## src/rtl/sdram_arb_pkg.sv

```systemverilog
// Shared types and helpers for the SDRAM command arbiter and its read-tag FIFO.
package sdram_arb_pkg;

    typedef enum logic [1:0] {
        IDLE  = 2'd0,
        ISSUE = 2'd1,
        HOLD  = 2'd2
    } arb_state_e;

    // Latch fields are sized for the widest supported controller; the arbiter uses the low bits.
    localparam int unsigned CmdAddrMax = 32;
    localparam int unsigned CmdDataMax = 32;

    typedef struct packed {
        logic                  we;
        logic [CmdAddrMax-1:0] addr;
        logic [CmdDataMax-1:0] wdata;
    } sdram_cmd_t;

    function automatic int unsigned port_idx_width(input int unsigned n);
        return (n < 2) ? 1 : $clog2(n);
    endfunction

endpackage

```

## src/rtl/sdram_arb_tag_fifo.sv

```systemverilog
// Synchronous FIFO of requesting-port indices for outstanding reads (Depth >= 2, power of 2).
module sdram_arb_tag_fifo
    import sdram_arb_pkg::*;
#(
    parameter int unsigned Width = 2,
    parameter int unsigned Depth = 4
) (
    input  logic             i_clk,
    input  logic             i_rst,
    input  logic             i_push,
    input  logic [Width-1:0] i_data,
    input  logic             i_pop,
    output logic [Width-1:0] o_data,
    output logic             o_full,
    output logic             o_empty
);

    localparam int unsigned PtrWidth = $clog2(Depth);

    logic [Width-1:0]  r_mem [Depth];
    logic [PtrWidth:0] r_wptr;
    logic [PtrWidth:0] r_rptr;
    logic              w_do_push;
    logic              w_do_pop;

    assign o_empty   = (r_wptr == r_rptr);
    assign o_full    = (r_wptr[PtrWidth] != r_rptr[PtrWidth]) &&
                       (r_wptr[PtrWidth-1:0] == r_rptr[PtrWidth-1:0]);
    assign w_do_pop  = i_pop & ~o_empty;
    // A pop in the same cycle frees a slot, so a push into a full FIFO is still accepted.
    assign w_do_push = i_push & (~o_full | w_do_pop);
    assign o_data    = r_mem[r_rptr[PtrWidth-1:0]];

    always_ff @(posedge i_clk) begin
        if (i_rst) begin
            r_wptr <= '0;
            r_rptr <= '0;
        end else begin
            if (w_do_push) r_wptr <= r_wptr + 1'b1;
            if (w_do_pop)  r_rptr <= r_rptr + 1'b1;
        end
    end

    always_ff @(posedge i_clk) begin
        if (w_do_push) r_mem[r_wptr[PtrWidth-1:0]] <= i_data;
    end

endmodule

```

## src/rtl/sdram_arbiter.sv

```systemverilog
// Round-robin arbiter sharing the sdram_ctrl command port between NumPorts clients.
// Define SDRAM_ARB_FIXED_PRIO_EN for fixed priority (lowest eligible index wins).
module sdram_arbiter
    import sdram_arb_pkg::*;
#(
    parameter int unsigned NumPorts  = 4,
    parameter int unsigned AddrWidth = 22,
    parameter int unsigned DataWidth = 16,
    parameter int unsigned MaxRdOut  = 4
) (
    input  logic                          i_sys_clk,
    input  logic                          i_rst,
    input  logic [NumPorts-1:0]           i_req_valid,
    input  logic [NumPorts-1:0]           i_req_we,
    input  logic [NumPorts*AddrWidth-1:0] i_req_addr,
    input  logic [NumPorts*DataWidth-1:0] i_req_wdata,
    output logic [NumPorts-1:0]           o_req_ready,
    output logic [NumPorts-1:0]           o_rd_valid,
    output logic [DataWidth-1:0]          o_rd_data,
    output logic                          o_err_orphan,
    output logic                          o_wr_req,
    output logic                          o_rd_req,
    output logic [AddrWidth-1:0]          o_wr_addr,
    output logic [AddrWidth-1:0]          o_rd_addr,
    output logic [DataWidth-1:0]          o_wr_data,
    input  logic                          i_ctrl_ready,
    input  logic                          i_ctrl_rd_valid,
    input  logic [DataWidth-1:0]          i_ctrl_rd_data
);

    localparam int unsigned PortIdxWidth = port_idx_width(NumPorts);

    arb_state_e              r_state;
    arb_state_e              w_state_nxt;
    sdram_cmd_t              r_cmd;
    logic                    r_pulse;
    logic                    r_hold_first;
    logic [PortIdxWidth-1:0] r_port;
    logic [PortIdxWidth-1:0] w_win;
    logic                    w_any;
    logic                    w_take;
    logic [NumPorts-1:0]     w_elig;
    logic [NumPorts-1:0]     w_grant;
    logic [NumPorts-1:0]     r_rd_valid;
    logic [DataWidth-1:0]    r_rd_data;
    logic                    r_err;
    logic                    w_push;
    logic                    w_pop;
    logic                    w_fifo_full;
    logic                    w_fifo_empty;
    logic [PortIdxWidth-1:0] w_fifo_head;
    logic                    w_unused_cmd_bits;

    assign w_elig = i_req_valid & (i_req_we | {NumPorts{~w_fifo_full}});

`ifdef SDRAM_ARB_FIXED_PRIO_EN
    always_comb begin
        w_win = '0;
        w_any = 1'b0;
        for (int unsigned i = 0; i < NumPorts; i++) begin
            if (!w_any && w_elig[i]) begin
                w_win = PortIdxWidth'(i);
                w_any = 1'b1;
            end
        end
    end
`else
    logic [PortIdxWidth-1:0] r_rr_ptr;

    always_comb begin
        int unsigned idx;
        idx   = 0;
        w_win = '0;
        w_any = 1'b0;
        for (int unsigned i = 0; i < NumPorts; i++) begin
            idx = (32'(r_rr_ptr) + i) % NumPorts;
            if (!w_any && w_elig[idx]) begin
                w_win = PortIdxWidth'(idx);
                w_any = 1'b1;
            end
        end
    end

    always_ff @(posedge i_sys_clk) begin
        if (i_rst) begin
            r_rr_ptr <= '0;
        end else if (w_take) begin
            r_rr_ptr <= (w_win == PortIdxWidth'(NumPorts - 1)) ? '0 : w_win + PortIdxWidth'(1);
        end
    end
`endif

    always_ff @(posedge i_sys_clk) begin
        if (i_rst) r_state <= IDLE;
        else       r_state <= w_state_nxt;
    end

    // Grants are suppressed while reset is held so no command transfers into a clearing latch.
    always_comb begin
        w_state_nxt = r_state;
        w_grant     = '0;
        w_take      = 1'b0;
        unique case (r_state)
            IDLE: begin
                if (!i_rst && i_ctrl_ready && w_any) begin
                    w_take      = 1'b1;
                    w_grant     = NumPorts'(1) << w_win;
                    w_state_nxt = ISSUE;
                end
            end
            ISSUE: w_state_nxt = HOLD;
            HOLD: begin
                if (!r_hold_first && i_ctrl_ready) w_state_nxt = IDLE;
            end
            default: w_state_nxt = IDLE;
        endcase
    end

    always_ff @(posedge i_sys_clk) begin
        if (i_rst) begin
            r_cmd        <= '0;
            r_port       <= '0;
            r_pulse      <= 1'b0;
            r_hold_first <= 1'b0;
        end else begin
            r_pulse      <= w_take;
            r_hold_first <= (r_state == ISSUE);
            if (w_take) begin
                r_cmd.we    <= i_req_we[w_win];
                r_cmd.addr  <= CmdAddrMax'(i_req_addr[w_win*AddrWidth +: AddrWidth]);
                r_cmd.wdata <= CmdDataMax'(i_req_wdata[w_win*DataWidth +: DataWidth]);
                r_port      <= w_win;
            end
        end
    end

    assign w_push = r_pulse & ~r_cmd.we;
    assign w_pop  = i_ctrl_rd_valid & ~w_fifo_empty;

    sdram_arb_tag_fifo #(
        .Width(PortIdxWidth),
        .Depth(MaxRdOut)
    ) u_tag_fifo (
        .i_clk  (i_sys_clk),
        .i_rst  (i_rst),
        .i_push (w_push),
        .i_data (r_port),
        .i_pop  (w_pop),
        .o_data (w_fifo_head),
        .o_full (w_fifo_full),
        .o_empty(w_fifo_empty)
    );

    always_ff @(posedge i_sys_clk) begin
        if (i_rst) begin
            r_rd_valid <= '0;
            r_rd_data  <= '0;
            r_err      <= 1'b0;
        end else begin
            r_rd_valid <= '0;
            if (w_pop) begin
                r_rd_valid <= NumPorts'(1) << w_fifo_head;
                r_rd_data  <= i_ctrl_rd_data;
            end
            if (i_ctrl_rd_valid && w_fifo_empty) r_err <= 1'b1;
        end
    end

    assign w_unused_cmd_bits = ^{r_cmd.addr, r_cmd.wdata};

    assign o_req_ready  = w_grant;
    assign o_wr_req     = r_pulse & r_cmd.we;
    assign o_rd_req     = r_pulse & ~r_cmd.we;
    assign o_wr_addr    = r_cmd.addr[AddrWidth-1:0];
    assign o_rd_addr    = r_cmd.addr[AddrWidth-1:0];
    assign o_wr_data    = r_cmd.wdata[DataWidth-1:0];
    assign o_rd_valid   = r_rd_valid;
    assign o_rd_data    = r_rd_data;
    assign o_err_orphan = r_err;

endmodule
```

## config.mk

```make
export PLATFORM = asap7
export DESIGN_NAME = sdram_arbiter
export DESIGN_NICKNAME = d
export VERILOG_FILES = /design/src/rtl/sdram_arb_pkg.sv /design/src/rtl/sdram_arb_tag_fifo.sv /design/src/rtl/sdram_arbiter.sv
export SDC_FILE = /design/constraint.sdc
export NUM_CORES = 1
export LEC_CHECK = 0
export BUFFER_PORTS_ARGS = -buffer_cell BUFx4_ASAP7_75t_R
export CORE_MARGIN = 1
export CORE_UTILIZATION = 45
export CORNER = TC
export CTS_CLUSTER_DIAMETER = 20
export DETAILED_ROUTE_END_ITERATION = 12
export GPL_TIMING_DRIVEN = 0
export HOLD_SLACK_MARGIN = 3.0
export PLACE_DENSITY = 0.74
export SYNTH_ARGS = -nofsm -noshare
export SYNTH_HDL_FRONTEND = slang
export SYNTH_SLANG_ARGS = --single-unit
```

## constraint.sdc

```tcl
# times in ps, capacitances in fF
create_clock -name i_sys_clk -period 1220 [get_ports i_sys_clk]
set_input_delay 244 -clock i_sys_clk [delete_from_list [all_inputs] [get_ports i_sys_clk]]
set_output_delay 244 -clock i_sys_clk [all_outputs]
set_load 2 [all_outputs]
```

==> run_results.csv, run 1 <==
group,metric,value,unit
timing,slew_viol_final,0,
cts,cts-root-buf,"BUFx4",
cts,cts.sinks,84,
drt,wl_m4,284,um
global_routing,grt_pass1_vias,7023,
floorplanning,dieArea,232,um2
cts,cts_hold_buf,0,
timing,worst_pin_slew,57.8,ps
cells_and_area,final_util,0.648,
drt,wl_m3,902,um
synth,ys_warn_count,1,
drt,antenna_left,0,
floorplanning,coreArea,171,um2
setup_path,worstSetupStartpointType,"input port",
setup_path,rr_startpoint,"u_tag_fifo.r_wptr[0]",
global_routing,grt-ovfl-total,0,
power,switchingPower,0.0944,mW
setup_path,crit_fanout,10,
cts,ctsResizeCount,0,
synth,yosys-top-cells-count,"AO21x1 (109), BUFx2 (100), INVx1 (94), DFFHQNx1 (84), OA21x2 (66)",
synth,synth_cell_type_count,30,
power,p_int,0.207,mW
power,combPwrFrac,0.456,
timing,finalSetupViolations,0,
placement,portBuffers,266,
setup_path,cp_slowest_stage_delay,51,ps
cts,clk_pin_slew_worst_paths,27,ps
timing,period_minus_slack,813,ps
setup_path,required,976,ps
power,finalPower,0.302,mW
floorplanning,rows,48,
cts,clockBufferDepth,2,
cts,h-tree-depth,3,
run,timing.max_cap.violations,0,
synth,synth_area_leaders,"DFFHQNx1 (31%), AO21x1 (12%), BUFx2 (9.3%), OA21x2 (8.6%), OA211x2 (5.8%)",
timing,setup_tns,0,ps
synth,yosysMostFrequentCell,"AO21x1",
drt,wirelength,2160,um
placement,gp_congestion,0.584,
setup_path,ff2ff_setup_slack,785,ps
synth,async_flop_share,0,
power,power.leakage,115,nW
timing,rsz0062_at_grt,"no",
setup_path,path_cells,"BUFx4, OR4x1, AO32x1, OR4x1, NAND2x2, INVx5, AND2x4, BUFx6f, AND2x2, BUFx4",
setup_path,reg2regPathDepth,10,
cts,cts_buffers,9,
timing,fmax,1230,MHz
synth,ys_seq_area_frac,0.311,
timing,post-route-period-util,0.666,
drt,routedWlPerCell,2.00,um
min_path,hold_class,"register to register",
min_path,min_to,"u_tag_fifo.r_mem[0][0]",
power,pwr-share-clk,0.194,
timing,clock-skew-final,3.66,ps
drt,vias_per_cell,6.52,
setup_path,path_class,"input port to output pin",
drt,drc,0,
floorplanning,start_util,0.461,
synth,syn_avg_cell_area,0.112,um2
floorplanning,die_w,15.2,um
synth,synth_nets,882,
min_path,min_from,"u_tag_fifo.r_mem[0][0]",
cts,postCtsSetupBuffers,0,
setup_path,arrival,569,ps
power,pwr-share-seq,0.350,
cts,cts_tree,"built",
synth,ys.flop_type,"DFFHQNx1",
setup_path,endpoint_kind,"output pin",
power,p_per_area,2730,nW/um2
synth,syn_inst,702,
synth,syn_area,78.7,um2
global_routing,grtUsageTotal,0.113,
floorplanning,die_h,15.2,um
drt,vias,7046,
cells_and_area,final_nets,1159,
synth,synth-seq-cells,84,
cells_and_area,n_antenna_cell,0,
synth,netlist.area_leader.share,0.311,
floorplanning,ios,267,
cells_and_area,area_growth,40.7,%
cells_and_area,drive_above_1_share,0.576,
power,peakVddDrop,0.797,mV
placement,place_hpwl,1770,um
min_path,min_path_cells,1,
setup_path,worstReg2RegEnd,"o_wr_data[13]",
timing,finalHoldWorstSlack,53.1,ps
timing,finalHoldViolations,0,
drt,routedLengthm2,773,um
power,p_sw_frac,0.313,
drt,drt_pass1_iterations,4,
global_routing,grt_max_degree,15,
cts,insertion_delay,64,ps
global_routing,grt_pass1_wl,3330,um
setup_path,cpMaxStageDelayCell,"OR4x1",
timing,max_slew_margin,0.819,
drt,drt_iter0_drc,163,
synth,synth_top_cell_by_area,"DFFHQNx1",
run_status,status,"finished, final reports clean",
[worst max path at each step]
stage | start | to | slack (ps) | cells after the start
after CTS | i_req_we[1] | o_req_ready[2] | 409 | 10
after global placement | i_req_we[1] | o_req_ready[2] | 408 | 10
after global routing | i_req_we[1] | o_req_ready[2] | 400 | 10
after detailed placement | i_req_we[1] | o_req_ready[2] | 409 | 10
final | i_req_we[1] | o_req_ready[2] | 407 | 10
after floorplan | i_req_we[1] | o_req_ready[2] | 479 | 8
[state kept, by name, indices dropped and copies added, names as in the netlist, named ones only]
name and count:
u_tag_fifo.r_mem 8, o_rd_valid 4, o_rd_data 16, r_state 2, u_tag_fifo.r_rptr 3, u_tag_fifo.r_wptr 3, r_rr_ptr 2, r_pulse 1
r_port 2, o_rd_addr 22, o_err_orphan 1, r_cmd 1, r_hold_first 1, o_wr_data 16
[power groups by stage]
| stage | combinational [mW] | clock, mW | sequential (mW) |
|---|---|---|---|
| 6_report | 0.138 | 0.0585 | 0.106 |
| 5_1_grt | 0.144 | 0.0612 | 0.106 |
| 4_1_cts | 0.138 | 0.0589 | 0.106 |
| 3_5_place_dp | 0.138 | 0 | 0.109 |
| 3_3_place_gp | 0.137 | 0 | 0.109 |
| 2_1_floorplan | 0.0938 | 0 | 0.109 |
[cell usage in the layout (no fill, tap or decap)]
master / netlist / layout
INVx5: 1 / 2
BUFx10: 0 / 1
AOI211x1: 1 / 1
XOR2x2: 6 / 6
BUFx6f: 5 / 5
NAND2x2: 1 / 1
OA211x2: 39 / 39
AND2x2: 23 / 23
OR2x2: 18 / 18
AO32x1: 4 / 4
INVx6: 0 / 1
BUFx24: 0 / 1
AND4x1: 4 / 4
OAI21x1: 4 / 4
INVx3: 0 / 1
DFFHQNx1: 84 / 84
AO221x1: 2 / 2
AO221x2: 17 / 17
OR4x1: 5 / 5
NOR2x1: 8 / 8
BUFx4: 0 / 275
AO21x1: 109 / 109
AOI22x1: 3 / 3
BUFx4f: 1 / 2
OA21x2: 66 / 66
OR3x1: 44 / 44
BUFx3: 4 / 4
AND3x1: 32 / 32
BUFx2: 100 / 101
XNOR2x2: 2 / 2
BUFx12f: 1 / 1
AOI21x1: 14 / 14
INVx1: 94 / 94
AND2x4: 1 / 1
NAND2x1: 9 / 9
[metrics by stage]
stage          std cells  worst slack (ps)  instance area, um2
6_report            1080               407                 111
5_1_grt             1080               400                 111
4_1_cts             1080               409                 111
3_5_place_dp        1064               409                 109
3_3_place_gp        1064               408                 109
2_1_floorplan        702               479                78.7
[cell families after synthesis]
group | Yosys count | share of synthesized area
AO/OA/AOI/OAI | 259 | 0.343
XOR/XNOR | 8 | 0.0163
buffers and inverters | 206 | 0.165
flip-flops | 84 | 0.311
AND/OR/NAND/NOR | 145 | 0.164
[worst max-delay path: cells and delay by family]
kind,cells,cell delay [ps]
AOI/OAI and AO/OA,1,51
buffers and inverters,4,92
and+or+nand+nor,5,178
[layout make-up]
| type | count | area [um2] |
|---|---|---|
| Clock inverter | 3 | 0.292 |
| Buffer | 111 | 8.75 |
| Fill cell | 1014 | 60.1 |
| Inverter | 95 | 4.21 |
| Timing Repair Buffer | 266 | 27.1 |
| Sequential cell | 84 | 24.5 |
| Clock buffer | 13 | 1.75 |
| Multi-Input combinational cell | 412 | 41.2 |
| Tap cell | 96 | 2.80 |
[routing by layer]
| metal | up-vias | GRT usage | part of all wire |
|---|---|---|---|
| M1 | 2899 | - | - |
| M2 | 3517 | 0.232 | 0.36 |
| M3 | 464 | 0.200 | 0.42 |
| M4 | 166 | 0.0634 | 0.13 |
| M5 | 0 | 0.0647 | 0.093 |
| M6 | 0 | 0 | 0 |
| M7 | - | 0 | 0 |
Note: power is estimated with default switching activity, not from simulation.
==> inputs of run 2 (changes only) <==
--- a/config.mk
+++ b/config.mk
@@ -5,6 +5,7 @@
 export SDC_FILE = /design/constraint.sdc
 export NUM_CORES = 1
 export LEC_CHECK = 0
+export ABC_AREA = 1
 export BUFFER_PORTS_ARGS = -buffer_cell BUFx4_ASAP7_75t_R
 export CORE_MARGIN = 1
 export CORE_UTILIZATION = 45
@@ -13,7 +14,7 @@
 export DETAILED_ROUTE_END_ITERATION = 12
 export GPL_TIMING_DRIVEN = 0
 export HOLD_SLACK_MARGIN = 3.0
-export PLACE_DENSITY = 0.74
+export PLACE_DENSITY = 0.72
 export SYNTH_ARGS = -nofsm -noshare
 export SYNTH_HDL_FRONTEND = slang
 export SYNTH_SLANG_ARGS = --single-unit
==> constraint.sdc (replaced) <==
# times in ps, capacitances in fF
create_clock -name i_sys_clk -period 840 [get_ports i_sys_clk]
set_input_delay 168 -clock i_sys_clk [delete_from_list [all_inputs] [get_ports i_sys_clk]]
set_output_delay 168 -clock i_sys_clk [all_outputs]
set_load 2 [all_outputs]
==> run 2 against run 1 <==
  * Combinational power grew 91%
  * Worst hold slack improved by 6.5 ps
  * Count of clock-buffer cells in the layout fell by 2
  * Sequential share of layout area shrank 3.1 points
  * Final area is 16% higher
  * Core utilization down 3.0 points
  * Clock power increased by 53%
  * Clock skew is 2.0 ps higher
  * Total power grew 65%
  * Area after synthesis grew 22%
  * Wire length is 11% higher
  * Largest cell class unchanged
==> run_results.csv, run 2 <==
group,metric,value,unit
setup_path,path_common_cell,"NAND2x1",
cts,cts_buffers,9,
timing,fmax,1480,MHz
drt,routedWlPerCell,1.99,um
synth,yosys-top-cells-count,"INVx1 (116), OAI21x1 (115), BUFx2 (90), DFFHQNx1 (84), NOR2x1 (82)",
synth,syn_inst,822,
drt,routedLengthm2,864,um
cts,clockBufferDepth,2,
synth,syn_avg_cell_area,0.117,um2
synth,netlist.area_leader.share,0.255,
cells_and_area,num-fill-cells,1202,
synth,yosysMostFrequentCell,"INVx1",
synth,async_flop_share,0,
synth,synth-seq-cells,84,
synth,ys.flop_type,"DFFHQNx1",
cells_and_area,area_growth,33.8,%
timing,clock-skew-final,5.65,ps
setup_path,path_class,"register to output pin",
power,peakVddDrop,1.47,mV
run_status,status,"finished, final reports clean",
global_routing,grt_pass1_vias,7712,
cts,cts-root-buf,"BUFx4",
cells_and_area,final_cell_mix,"BUFx4 (274), INVx1 (116), OAI21x1 (115), BUFx2 (90), DFFHQNx1 (84)",
setup_path,reg2regPathDepth,15,
cts,postCtsSetupBuffers,0,
cts,clk_pin_slew_worst_paths,31,ps
setup_path,crit_fanout,10,
synth,ys_warn_count,1,
cts,cts_hold_buf,0,
cts,cts_tree,"built",
placement,gp_congestion,0.553,
global_routing,grt_max_degree,17,
floorplanning,rows,53,
placement,portBuffers,265,
drt,antenna_left,0,
drt,vias_per_cell,6.44,
global_routing,grtUsageTotal,0.107,
min_path,hold_class,"register to register",
timing,finalHoldViolations,0,
cts,ctsResizeCount,0,
timing,rsz0062_at_grt,"no",
floorplanning,dieArea,276,um2
synth,syn_area,96.0,um2
setup_path,path_cells,"XNOR2x2, NAND2x2, NOR3x1, OAI21x1, NAND2x1, NAND2x1, NOR2x1, NAND2x1, NAND2x2, NAND2x2, BUFx3, NOR2x1, NAND2x1, INVx1, BUFx4",
cts,cts.sinks,84,
drt,wl_m3,1050,um
global_routing,grt-ovfl-total,0,
drt,drt_pass1_iterations,3,
cells_and_area,drive_above_1_share,0.446,
synth,synth_top_cell_by_area,"DFFHQNx1",
power,finalPower,0.497,mW
floorplanning,die_h,16.6,um
cells_and_area,final_nets,1278,
floorplanning,die_w,16.6,um
synth,synth_area_leaders,"DFFHQNx1 (26%), OAI21x1 (14%), AOI21x1 (9.1%), NOR2x1 (7.5%), NAND3x1 (7.0%)",
placement,dp.cells,1193,
floorplanning,start_util,0.462,
synth,ys_seq_area_frac,0.255,
drt,drt_iter0_drc,105,
drt,vias,7790,
run,timing.max_cap.violations,0,
setup_path,endpoint_kind,"output pin",
cells_and_area,final_common_cell,"BUFx4",
timing,period_minus_slack,674,ps
timing,post-route-period-util,0.802,
timing,slew_viol_final,0,
drt,wirelength,2400,um
cts,insertion_delay,68,ps
cells_and_area,largest_reg_flops,22,
cells_and_area,n_antenna_cell,0,
timing,setup_tns,0,ps
timing,max_slew_margin,0.653,
setup_path,worstSetupStartpointType,"register",
min_path,min_path_cells,1,
cells_and_area,finalNonFillerCells,1209,
floorplanning,coreArea,208,um2
setup_path,cp_slowest_stage_delay,74,ps
setup_path,required,672,ps
drt,wl_m4,236,um
timing,worst_pin_slew,111,ps
synth,synth_cell_type_count,28,
setup_path,cpMaxStageDelayCell,"DFFHQNx1",
cts,h-tree-depth,3,
drt,drc,0,
floorplanning,ios,267,
power,power.leakage,121,nW
synth,synth_nets,1002,
timing,finalSetupViolations,0,
setup_path,arrival,506,ps
cells_and_area,final_util,0.618,
timing,finalHoldWorstSlack,59.5,ps
cells_and_area,multi_input_area,57.1,um2
global_routing,grt_pass1_wl,3770,um
power,p_per_area,3870,nW/um2
placement,place_hpwl,2000,um
cells_and_area,final-seq-area,24.5,um2
[run 2: routing by layer]
metal  global-route usage  share of wire  vias to the layer above
M2                  0.215           0.36                     3957
M1                      -              -                     3175
M5                 0.0698           0.11                       10
M3                  0.196           0.44                      434
M7                      0              0                        -
M6                      0              0                        0
M4                 0.0480          0.098                      214
[run 2: final timing paths]
check	startpoint	to	slack (ps)
hold / removal	r_state[1]	r_hold_first	60
setup reg to reg	u_tag_fifo.r_wptr[0]	o_wr_data[2]	402
hold reg to reg	r_state[1]	r_hold_first	60
setup / recovery	u_tag_fifo.r_wptr[0]	o_req_ready[1]	166
[run 2: cell type report]
cell class                      count  share of cell area
Buffer                            113              0.0711
Clock buffer                       11              0.0121
Clock inverter                      5             0.00602
Inverter                          118              0.0406
Multi-Input combinational cell    507               0.445
Sequential cell                    84               0.191
Tap cell                          106              0.0241
Timing Repair Buffer              265               0.211
[run 2: logic make-up (layout without fill, tap and decap cells)]
kind of cell              count (synthesis)  count (layout)  share of synthesized area
AOI/OAI and AO/OA                       304             304                      0.366
xor gates and xnor gates                  6               6                     0.0103
buffers and inverters                   231             512                      0.149
DFF                                      84              84                      0.255
and+or+nand+nor                         197             197                      0.219
[run 2: critical path: cells and delay by family, from the launching register on]
kind                      cells  cell delay, ps
DFF                           1              74
xor gates and xnor gates      1              47
and+or+nand+nor              10             217
buffers and inverters         3              72
AOI/OAI and AO/OA             1              23
[run 2: where the power goes]
part	total, mW	switching [mW]	internal (mW)
Clock	0.0896	0.0492	0.0403
Combinational	0.263	0.147	0.117
Sequential	0.144	0.00591	0.138
Total	0.497	0.202	0.295
[run 2: metrics by stage]
stage / cell area [um2] / setup slack, ps
after floorplan: 96.0 / 256
after global placement: 126 / 175
after detailed placement: 126 / 175
after CTS: 128 / 162
after global routing: 128 / 143
final: 128 / 166
==> inputs of run 3 (changes only) <==
--- a/config.mk
+++ b/config.mk
@@ -14,7 +14,7 @@
 export DETAILED_ROUTE_END_ITERATION = 12
 export GPL_TIMING_DRIVEN = 0
 export HOLD_SLACK_MARGIN = 3.0
-export PLACE_DENSITY = 0.72
+export PLACE_DENSITY = 0.74
 export SYNTH_ARGS = -nofsm -noshare
 export SYNTH_HDL_FRONTEND = slang
 export SYNTH_SLANG_ARGS = --single-unit
==> constraint.sdc (replaced) <==
# times in ps, capacitances in fF
create_clock -name i_sys_clk -period 570 [get_ports i_sys_clk]
set_input_delay 114 -clock i_sys_clk [delete_from_list [all_inputs] [get_ports i_sys_clk]]
set_output_delay 114 -clock i_sys_clk [all_outputs]
set_load 2 [all_outputs]
==> run 3 against run 2 <==
  * Die area unchanged
  * Largest power group unchanged
  * Core utilization is 1.5 points higher
  * Wire length is 1.0% higher
  * Critical endpoint is now o_req_ready[0]
==> run_results.csv, run 3 (synthesis gave the netlist of run 2 again) <==
group,metric,value,unit
timing,rsz0062_at_grt,"yes",
timing,finalHoldViolations,0,
drt,antenna_left,0,
min_path,hold_class,"register to register",
cells_and_area,final_cell_mix,"BUFx4 (271), OAI21x1 (115), INVx1 (114), BUFx2 (89), DFFHQNx1 (84)",
setup_path,rr_startpoint,"u_tag_fifo.r_rptr[1]",
setup_path,path_class,"register to output pin",
drt,drt_pass1_iterations,4,
timing,finalSetupViolations,0,
cts,cts_buffers,9,
cells_and_area,num-fill-cells,1183,
cells_and_area,final_cell_area,131,um2
global_routing,grtUsageTotal,0.108,
cts,cts-root-buf,"BUFx4",
drt,drc,0,
drt,routedWlPerCell,1.95,um
setup_path,endpoint_kind,"output pin",
drt,wl_m3,1100,um
floorplanning,dieArea,276,um2
floorplanning,die_w,16.6,um
drt,vias_per_cell,6.39,
drt,routedLengthm2,884,um
timing,max_slew_margin,0.644,
cells_and_area,finalNonFillerCells,1242,
floorplanning,start_util,0.462,
cts,cts_hold_buf,0,
timing,fmax,1770,MHz
cts,h-tree-depth,3,
cells_and_area,n_antenna_cell,0,
placement,gp_congestion,0.555,
setup_path,reg2regPathDepth,16,
placement,dp.cells,1193,
cells_and_area,final_common_cell,"BUFx4",
drt,vias,7939,
drt,drt_iter0_drc,110,
cts,clk_pin_slew_worst_paths,28,ps
setup_path,arrival,451,ps
global_routing,grt_max_degree,15,
timing,period_minus_slack,565,ps
drt,wirelength,2430,um
placement,placed_cell_area,126,um2
cells_and_area,drive_above_1_share,0.467,
timing,worst_pin_slew,114,ps
setup_path,required,456,ps
cells_and_area,final_nets,1311,
run,timing.max_cap.violations,0,
timing,post-route-period-util,0.992,
power,p_per_area,5650,nW/um2
timing,slew_viol_final,0,
cts,cts_tree,"built",
floorplanning,ios,267,
setup_path,worstReg2RegEnd,"o_rd_addr[20]",
global_routing,grt_pass1_wl,3840,um
cells_and_area,final-seq-area,24.5,um2
cells_and_area,largest_reg_flops,22,
placement,portBuffers,265,
floorplanning,coreArea,208,um2
setup_path,crit_end,"o_req_ready[0]",
floorplanning,die_h,16.6,um
global_routing,grt-ovfl-total,0,
placement,place_hpwl,2000,um
global_routing,grt_pass1_vias,7809,
timing,clock-skew-final,4.06,ps
run_status,status,"finished, final reports clean",
setup_path,crit_fanout,10,
power,peakVddDrop,1.72,mV
floorplanning,rows,53,
cts,clockBufferDepth,2,
setup_path,crit_start,"u_tag_fifo.r_rptr[1]",
cells_and_area,area_growth,37.0,%
setup_path,worstSetupStartpointType,"register",
cells_and_area,multi_input_area,57.3,um2
drt,wl_m4,227,um
cts,insertion_delay,66,ps
power,power.leakage,126,nW
setup_path,ff2ff_setup_slack,118,ps
cts,cts.sinks,84,
-- run 3: worst max-delay path, stage by stage, from the launching register on --
cell	delay, ps
DFFHQNx1	71
XOR2x1	37
NOR2x2	25
NAND3x1	19
AOI21x1	26
NOR2x1	26
NOR2x1	21
AO21x2	31
NOR2x2	17
BUFx4f	31
AND2x2	29
AND2x2	21
BUFx4	27
-- run 3: per-stage QoR --
step                setup WS, ps   util  hold slack (ps)  total power, mW  setup TNS (ps)
floorplan                   82.8      -             61.2            0.510               0
global placement            11.6  0.607             62.8            0.609               0
detailed placement          11.7  0.607             63.6            0.610               0
CTS                        -1.28  0.627             63.2            0.736           -1.94
global route               -15.4  0.632             65.6            0.769           -37.3
finish                      4.67  0.632             63.0            0.742               0
-- run 3: worst min-delay path by stage --
stage	start	endpoint	slack (ps)	cells after the start
floorplan	r_state[1]	r_hold_first	61	1
global placement	r_state[1]	r_hold_first	63	1
detailed placement	r_state[1]	r_hold_first	64	1
CTS	r_state[1]	r_hold_first	63	1
global route	r_state[1]	r_hold_first	66	1
finish	r_state[1]	r_hold_first	63	1
-- run 3: layout make-up --
type                    instances  share of cell area
clock inverters                 4             0.00277
clock buffers                  12              0.0106
well taps                     106              0.0235
multi-input cells             507               0.436
plain buffers                 113              0.0721
inverters                     118              0.0399
flip-flops and latches         84               0.186
repair buffers                298               0.229
-- run 3: routing by layer --
metal,global-route usage,part of all wire
M4,0.0425,0.093
M3,0.202,0.45
M2,0.224,0.36
M7,0,0
M6,0,0
M5,0.0610,0.091
-- run 3: timing repair --
action / in CTS / in global routing
endpoints found under the setup margin: 4 / 4
gates resized for setup: 18 / 5
pin swaps: 22 / 13
setup buffers: 22 / 11
-- run 3: report_power, final --
group / switching (mW) / total (mW) / leakage (nW) / internal [mW]
clock: 0.0661 / 0.115 / 2.19 / 0.0487
sequential: 0.00846 / 0.212 / 18.7 / 0.204
combinational: 0.223 / 0.415 / 105 / 0.192
